==> config.mk <==
export PLATFORM = asap7
export DESIGN_NAME = gpio_seq_monitor
export DESIGN_NICKNAME = d
export VERILOG_FILES = /design/src/rtl/gpio_seq_monitor.sv
export SDC_FILE = /design/constraint.sdc
export NUM_CORES = 1
export LEC_CHECK = 0
export ABC_AREA = 1
export BUFFER_PORTS_ARGS = -buffer_cell BUFx3_ASAP7_75t_R
export CORE_MARGIN = 1.2
export CORE_UTILIZATION = 55
export CORNER = BC
export DETAILED_ROUTE_END_ITERATION = 6
export PLACE_DENSITY = 0.77
export SYNTH_ARGS = -nofsm -noshare
export SYNTH_HDL_FRONTEND = slang
export SYNTH_SLANG_ARGS = --single-unit
==> constraint.sdc <==
# times in ps, capacitances in fF
create_clock -name clk -period 950 [get_ports clk]
set_input_delay 47.5 -clock clk [delete_from_list [all_inputs] [get_ports clk]]
set_output_delay 47.5 -clock clk [all_outputs]
set_load 1 [all_outputs]
==> src/rtl/gpio_seq_monitor.sv <==
// Receive-side checker for the one-hot GPIO walking sequence.
// Verifies one-hot encoding, ascending order with wrap, and per-step dwell.
module gpio_seq_monitor #(
    parameter int NUM_PINS       = 34,
    parameter int TICKS_PER_UNIT = 10000,
    parameter int TOL            = 1,
    parameter int CNT_W          = 28
) (
    input  logic                clk,
    input  logic                nrst,
    input  logic                enable,
    input  logic [13:0]         prescaler,
    input  logic [NUM_PINS-1:0] gpio_in,
    output logic [5:0]          step_idx,
    output logic                sweep_done,
    output logic [15:0]         sweep_count,
    output logic                locked,
    output logic                error,
    output logic [2:0]          err_code
);

    typedef enum logic [1:0] {
        S_IDLE,
        S_WAIT,
        S_TRACK,
        S_ERR
    } state_t;

    localparam logic [NUM_PINS-1:0] PIN0    = NUM_PINS'(1);
    localparam logic [NUM_PINS-1:0] PIN_TOP = PIN0 << (NUM_PINS - 1);
    localparam logic [CNT_W:0]      TOL_W   = (CNT_W + 1)'(TOL);

    state_t              state_q;
    logic [5:0]          step_q;
    logic                done_q;
    logic [15:0]         count_q;
    logic                locked_q;
    logic                error_q;
    logic [2:0]          code_q;
    logic [CNT_W-1:0]    dwell_q;
    logic [NUM_PINS-1:0] prev_q;
    logic                first_q;

    logic [CNT_W:0]      exp_w;
    logic [CNT_W:0]      hi_w;
    logic [CNT_W:0]      lo_w;
    logic [CNT_W:0]      dwell_inc;
    logic [CNT_W-1:0]    dwell_d;
    logic                one_hot;
    logic                is_next;
    logic                is_wrap;
    logic                chk;
    logic                too_short;
    logic                too_long;

    // Bounds are one bit wider so exp+TOL cannot overflow the compare.
    always_comb begin
        exp_w     = {1'b0, CNT_W'(prescaler) * CNT_W'(TICKS_PER_UNIT)};
        hi_w      = exp_w + TOL_W;
        lo_w      = (exp_w > TOL_W) ? exp_w - TOL_W : '0;
        dwell_inc = {1'b0, dwell_q} + (CNT_W + 1)'(1);
        dwell_d   = (&dwell_q) ? dwell_q : dwell_q + CNT_W'(1);
        one_hot   = (gpio_in != '0) &&
                    ((gpio_in & (gpio_in - PIN0)) == '0);
        is_next   = gpio_in == (prev_q << 1);
        is_wrap   = (prev_q == PIN_TOP) && (gpio_in == PIN0);
        chk       = (prescaler != '0) && !first_q;
        too_short = chk && ({1'b0, dwell_q} < lo_w);
        too_long  = chk && (dwell_inc > hi_w);
    end

    always_ff @(posedge clk) begin
        if (!nrst || !enable) begin
            state_q  <= S_IDLE;
            step_q   <= '0;
            done_q   <= 1'b0;
            count_q  <= '0;
            locked_q <= 1'b0;
            error_q  <= 1'b0;
            code_q   <= '0;
            dwell_q  <= '0;
            prev_q   <= '0;
            first_q  <= 1'b1;
        end else begin
            done_q <= 1'b0;
            unique case (state_q)
                S_IDLE: state_q <= S_WAIT;
                S_WAIT: begin
                    if (gpio_in == PIN0) begin
                        state_q <= S_TRACK;
                        step_q  <= '0;
                        dwell_q <= CNT_W'(1);
                        prev_q  <= gpio_in;
                        first_q <= 1'b1;
                    end else if (gpio_in != '0) begin
                        state_q <= S_ERR;
                        error_q <= 1'b1;
                        code_q  <= one_hot ? 3'd2 : 3'd1;
                    end
                end
                S_TRACK: begin
                    if (gpio_in == prev_q) begin
                        dwell_q <= dwell_d;
                        if (too_long) begin
                            state_q <= S_ERR;
                            error_q <= 1'b1;
                            code_q  <= 3'd4;
                        end
                    end else if (gpio_in == '0) begin
                        state_q  <= S_WAIT;
                        step_q   <= '0;
                        locked_q <= 1'b0;
                        dwell_q  <= '0;
                        prev_q   <= '0;
                        first_q  <= 1'b1;
                    end else if (!one_hot) begin
                        state_q <= S_ERR;
                        error_q <= 1'b1;
                        code_q  <= 3'd1;
                    end else if (!is_next && !is_wrap) begin
                        state_q <= S_ERR;
                        error_q <= 1'b1;
                        code_q  <= 3'd2;
                    end else if (too_short) begin
                        state_q <= S_ERR;
                        error_q <= 1'b1;
                        code_q  <= 3'd3;
                    end else begin
                        step_q  <= is_wrap ? '0 : step_q + 6'd1;
                        dwell_q <= CNT_W'(1);
                        prev_q  <= gpio_in;
                        first_q <= 1'b0;
                        if (chk) locked_q <= 1'b1;
                        if (is_wrap) begin
                            done_q  <= 1'b1;
                            count_q <= count_q + 16'd1;
                        end
                    end
                end
                S_ERR: state_q <= S_ERR;
                default: state_q <= S_IDLE;
            endcase
        end
    end

    assign step_idx    = step_q;
    assign sweep_done  = done_q;
    assign sweep_count = count_q;
    assign locked      = locked_q;
    assign error       = error_q;
    assign err_code    = code_q;

endmodule

==> results of run 1 <==
-- routing by layer --
layer | routed length (um) | up-vias | GRT usage, %
M1 | - | 5433 | -
M7 | 0 | - | 0
M2 | 1510 | 7423 | 26.0
M3 | 1860 | 713 | 21.9
M5 | 83 | 0 | 1.61
M6 | 0 | 0 | 0
M4 | 407 | 81 | 2.83
-- worst reg2reg max path, stage delays in order, from the launching register on --
cell and delay (ps):
DFFHQNx1 52, NOR2x1 23, AND3x1 27, AND2x2 30, NAND2x1 15, INVx1 12, AND3x1 18, INVx1 12
NOR2x1 16, NAND2x1 17, NOR2x1 16, NAND2x1 25, FAx1 37, AND2x2 22, INVx1 8, NOR2x1 13
NAND2x1 14, AOI21x1 16, OAI21x1 24, OAI21x1 13, AOI21x1 9
-- layout make-up --
| class | count | area, sq um | share of cell area, % |
|---|---|---|---|
| timing repair buffer | 82 | 7.17 | 3.63 |
| multi-input combinational | 1221 | 143 | 72.4 |
| clock inverter | 2 | 0.423 | 0.214 |
| clock buffer | 14 | 1.97 | 0.997 |
| sequential | 93 | 27.1 | 13.7 |
| tap | 134 | 3.91 | 1.98 |
| inverter | 316 | 14.0 | 7.09 |
-- through the flow --
step,hold WS [ps],total power [W],area (sq um),util [%]
after floorplan,33.0,0.000905,188,-
after global routing,11.5,0.00111,198,59.3
final,11.8,0.00107,198,59.3
after global placement,38.3,0.000959,195,58.6
after CTS,10.1,0.00108,198,59.3
after detailed placement,38.0,0.000967,195,58.6
-- where the power goes --
part / total, W / switching [W] / internal [W]
sequential: 0.000150 / 0.00000188 / 0.000148
clock: 0.000113 / 0.0000575 / 0.0000554
combinational: 0.000810 / 0.000486 / 0.000324
total: 0.00107 / 0.000545 / 0.000527
-- final timing paths --
kind,end,slack [ps],cells past startpoint
min reg2reg,first_q,39,1
min,prev_q[10],12,3
max,error,234,24
max reg2reg,err_code[2],519,20
-- layout by cell type, fill, tap and decap left out, drive strengths merged, types with 40 or more instances in the layout --
cell    count
DFFHQN     93
OAI21     162
BUF        96
XNOR2      40
XOR2      127
AOI21     138
NAND3      44
AND2       67
NOR2      146
NAND2     183
AND3       66
INV       317
-- registers in the layout, summed over array words and instances (netlist names) --
name / cells
sweep_done: 1
locked: 1
err_code: 3
state_q: 2
error: 1
prev_q: 34
sweep_count: 16
first_q: 1
dwell_q: 28
step_idx: 6
-- cell families after synthesis --
| logic type | count (synthesis) |
|---|---|
| compound gates | 402 |
| xor+xnor | 167 |
| fa+ha+maj | 39 |
| buf+inv | 364 |
| flops | 93 |
| simple gates | 613 |
==> run metrics, run 1 <==
Yosys cell types 43; combinational family with the most area after synthesis simple AND/OR/NAND/NOR gates; run status completed; dominant synthesized flop cell DFFHQNx1; # fillers 1,828; CTS sink cnt 93; crit path max fanout 16; Hold/Removal Path Class in2reg; CP top delay family adder cells; ys async rst share 0%; Post-Synthesis Cells 1,678; 1st-iter DRT viols 234; clock tree buffer depth 2; site row count 67; DP HPWL 3.27 mm; pre-CTS WS 176 ps; final non-filler cell total 1,862; leakage power 133 nW; die area 437 sq um; H-tree depth 3; max cap viols 0; complex-gate fraction of the synthesized area 24.5%; crit path kind in2reg; flops & latches, synth 93; hold_sp gpio_in[10]; setup violators final 0; endpoints failing hold 0; Overflow after GRT 0; post-route DRC violation count 0; crit-path most repeated cell INVx1; Worst Tran Pin Value 234 ps; core area 333 sq um; first drt pass iteration count 4; post-CTS setup buffer count 0; CP endpoint kind flop; vias in the first global route 12,800; synthesized cell area 188 sq um; Skew-Pair Late Insertion Delay 52 ps; ANT cells 0; first-pass GRT wire length 6.22 mm; Post-layout nets 1,807; most common cell in the synthesized netlist INVx1; Final Max Tran Viols 0; CTS Buf Count 9; max_slew headroom 26.7%; starting density of the core 56.5%; top cell type by total area after synthesis DFFHQNx1; layout cell share with drive strength beyond 1 24.6%; Slowest-stage cell, CP FAx1; hold_buf cts 0; Worst setup SP type primary input; GR Util All Layers 10.8%; worst path bufs/invs 6; Reg-to-Reg Start dwell_q[0]; Worst Setup SP prescaler[3]; Avg Cell Area, Syn 0.112 sq um; fin crit share 75.3%; post-synthesis adder-cell area fraction 4.00%; FMAX 1400 MHz; chip height 20.9 um; dominant cells by area after synthesis DFFHQNx1, XOR2x2, OAI21x1, AOI21x1, NAND2x1; post-route ant nets 0; Synth top area share 14.4%; Root Driver BUFx4; Warnings, synthesis 1; die width 20.9 um; post_cts resized 0; CTS tree done; largest net degree at the start of global routing 49; crit path DAT 759 ps; XOR/XNOR Fraction of Synth Area 14.3%; sequential element share of the synthesized area 14.4%; CP Data Required Time 993 ps; worst setup margin 234 ps; simple-gate portion of the synthesized area 33.2%; wirelength, routed 3.86 mm; Synth top cells by count INVx1, NAND2x1, OAI21x1; Vias/cell 7.33; unrepaired setup endpoints after global routing no; Final TNS setup 0 ps; clock skew 4.29 ps; Final GP Congestion 0.654; Power Density 5430 nW/um^2; placed cells 1,846; Buffers on Ports 78; clock period minus worst slack 716 ps; syn_nets 1,762; cells along the critical path BUFx3 -> INVx1 -> FAx1 -> XOR2x2 -> XOR2x2 -> AND3x1 -> OR2x2 -> FAx1 -> FAx1 -> INVx1 -> NOR3x2 -> NAND3x2 -> NOR3x2 -> OR3x1 -> INVx1 -> NOR2x1 -> NAND3x1 -> INVx1 -> AOI21x1 -> AOI21x1 -> NAND2x2 -> INVx5 -> NOR2x1 -> OA21x2; vias post-DR 13,700; synthesis-to-finish area growth 5.00%; Worst-path clk slew 23 ps; Boundary Pins 79; max incr delay on CP 105 ps; WL per Instance 2.08 um; peak supply drop 2.91 mV
No activity file was read; power rests on OpenSTA's default activity.
==> run 2, diff against run 1 <==
==> constraint.sdc (replaced) <==
# times in ps, capacitances in fF
create_clock -name clk -period 670 [get_ports clk]
set_input_delay 33.5 -clock clk [delete_from_list [all_inputs] [get_ports clk]]
set_output_delay 33.5 -clock clk [all_outputs]
set_load 1 [all_outputs]
==> run 2 against run 1 <==
Setup slack lost 190 ps; sequential power is 42% higher; clock skew increased by 0.62 ps; die area did not move; sequential share of layout area decreased by 0.15 points.
==> run metrics, run 2 (synthesized netlist as in run 1, its figures left out) <==
CTS tree done; max incr delay on CP 63 ps (-42 ps); max reg flops 34 (unchanged); max cap viols 0 (unchanged); CP top delay family adder cells; Final TNS setup 0 ps (unchanged); crit path kind in2reg; run status completed; CTS sink cnt 93 (unchanged); Vias/cell 7.49 (+2.2%); crit path DAT 662 ps (-97 ps); worst path bufs/invs 6 (unchanged); Skew-Pair Late Insertion Delay 54 ps (about the same); fin crit share 93.0%; die width 20.9 um (unchanged); power share of the sequential group 13.8% (-0.2 points); CTS Buf Count 9 (unchanged); Boundary Pins 79 (unchanged); fin util 60.0% (+0.66 points); synthesis-to-finish area growth 6.17%; power share of the clock group 10.7% (+0.2 points); first-pass GRT wire length 6.37 mm (+2.4%); Final Max Tran Viols 0 (unchanged); Power Density 7710 nW/um^2 (+42%); largest net degree at the start of global routing 45 (-8.2%); unrepaired setup endpoints after global routing no; FMAX 1610 MHz; # fillers 1,856 (+1.5%); Final GP Congestion 0.658 (+0.70%); WL per Instance 2.11 um (+1.5%); first drt pass iteration count 4 (unchanged); clock period minus worst slack 623 ps; Pint 0.000756 W (+43%); register area 27.1 sq um (unchanged); R2R depth 20 (unchanged); vias in the first global route 12,900 (+0.80%); Worst-path clk slew 23 ps (about the same); clock skew 4.91 ps (+0.619 ps); chip height 20.9 um (unchanged); multi-input combinational cell area 143 sq um (unchanged); post-route DRC violation count 0 (unchanged); max_slew headroom 23.3% (-3.4 points); Slowest-stage cell, CP FAx1; clock tree buffer depth 2 (unchanged); NetSw 0.000783 W (+44%); Worst Tran Pin Value 245 ps (+11.0 ps); post-route ant nets 0 (unchanged); CP Data Required Time 710 ps (-284 ps); starting density of the core 56.5% (unchanged); crit path max fanout 16 (unchanged); endpoints failing hold 0 (unchanged); wirelength, routed 3.97 mm (+2.8%); Critical Path Stages 26 (+8.3%); site row count 67 (unchanged); CP endpoint kind flop; Hold/Removal Path Class in2reg; Overflow after GRT 0 (unchanged); WHS Path Cells 3 (unchanged); GR Util All Layers 11.1% (+0.26 points); 1st-iter DRT viols 305 (+30%); switching power share of the total 50.9% (+0.065 points); setup violators final 0 (unchanged); M3 wire length 1.93 mm (+3.4%); Root Driver BUFx4; vias post-DR 14,100 (+3.5%); DP HPWL 3.36 mm (+2.6%); Buffers on Ports 78 (unchanged); M2 wire length 1.51 mm (-0.26%); WL M4 456 um (+12%); die area 437 sq um (unchanged); leakage power 135 nW (+1.6%); combinational share of power 75.5% (about the same); peak supply drop 4.62 mV (+59%); layout cell share with drive strength beyond 1 25.7% (+1.1 points); H-tree depth 3 (unchanged); Worst setup SP type primary input; Post-layout nets 1,830 (+1.3%); most common cell after layout, fill and taps aside INVx1; core area 333 sq um (unchanged); most frequent cells in the layout INVx1, NAND2x1, OAI21x1, NOR2x1, AOI21x1; ANT cells 0 (unchanged); Reg with most FFs prev_q
## run 2: layout make-up
type	instances	share of cell area (%)
multi-input combinational	1221	71.6
clock inverter	5	0.358
timing repair buffer	105	4.62
sequential	93	13.6
clock buffer	11	0.898
tap	134	1.96
inverter	316	7.03
## run 2: timing repair
action	CTS	global route
setup buffers	0	0
resized for setup	0	0
endpoints found under the hold margin	9	0
hold buffers	9	0
## run 2: worst paths after layout
check,startpoint,endpoint,slack [ps]
worst max register to register,dwell_q[0],err_code[2],237
worst min-delay path,gpio_in[17],prev_q[17],3
worst max-delay path,prescaler[5],dwell_q[3],47
worst min register to register,first_q,first_q,35
## run 2: layer usage
| metal | vias up | track usage (%) |
|---|---|---|
| M1 | 5484 | - |
| M2 | 7682 | 26.5 |
| M3 | 853 | 22.5 |
| M4 | 104 | 3.08 |
| M5 | 2 | 1.61 |
| M6 | 0 | 0 |
| M7 | - | 0 |
## run 2: power groups by stage
stage                     Clock (W)  Combinational (W)  Sequential (W)
after floorplan                   0            0.00106        0.000221
after global placement            0            0.00115        0.000221
after detailed placement          0            0.00116        0.000221
after CTS                  0.000167            0.00116        0.000213
after global routing       0.000172            0.00121        0.000213
final                      0.000165            0.00116        0.000213
## run 2: stage by stage
stage               setup WS [ps]  power [W]  hold slack [ps]  instance area (sq um)  cells
floorplan                    1.88    0.00128             33.0                    188   1678
global placement             5.06    0.00137             34.0                    197   1860
detailed placement          -6.98    0.00138             34.5                    197   1860
CTS                          51.6    0.00154            0.110                    200   1885
global route                 26.9    0.00160            0.210                    200   1885
finish                       47.2    0.00154             2.88                    200   1885
## run 2: worst register-to-register path: stages (launching register included)
cell      delay (ps)
DFFHQNx1          53
NOR2x1            24
AND3x1            27
AND2x2            30
NAND2x1           15
INVx1             11
AND3x1            17
INVx1             13
NOR2x1            15
NAND2x1           17
NOR2x1            16
NAND2x1           26
FAx1              38
AND2x2            22
INVx1              9
NOR2x1            14
NAND2x1           15
AOI21x1           16
OAI21x1           23
OAI21x1           13
AOI21x1            9
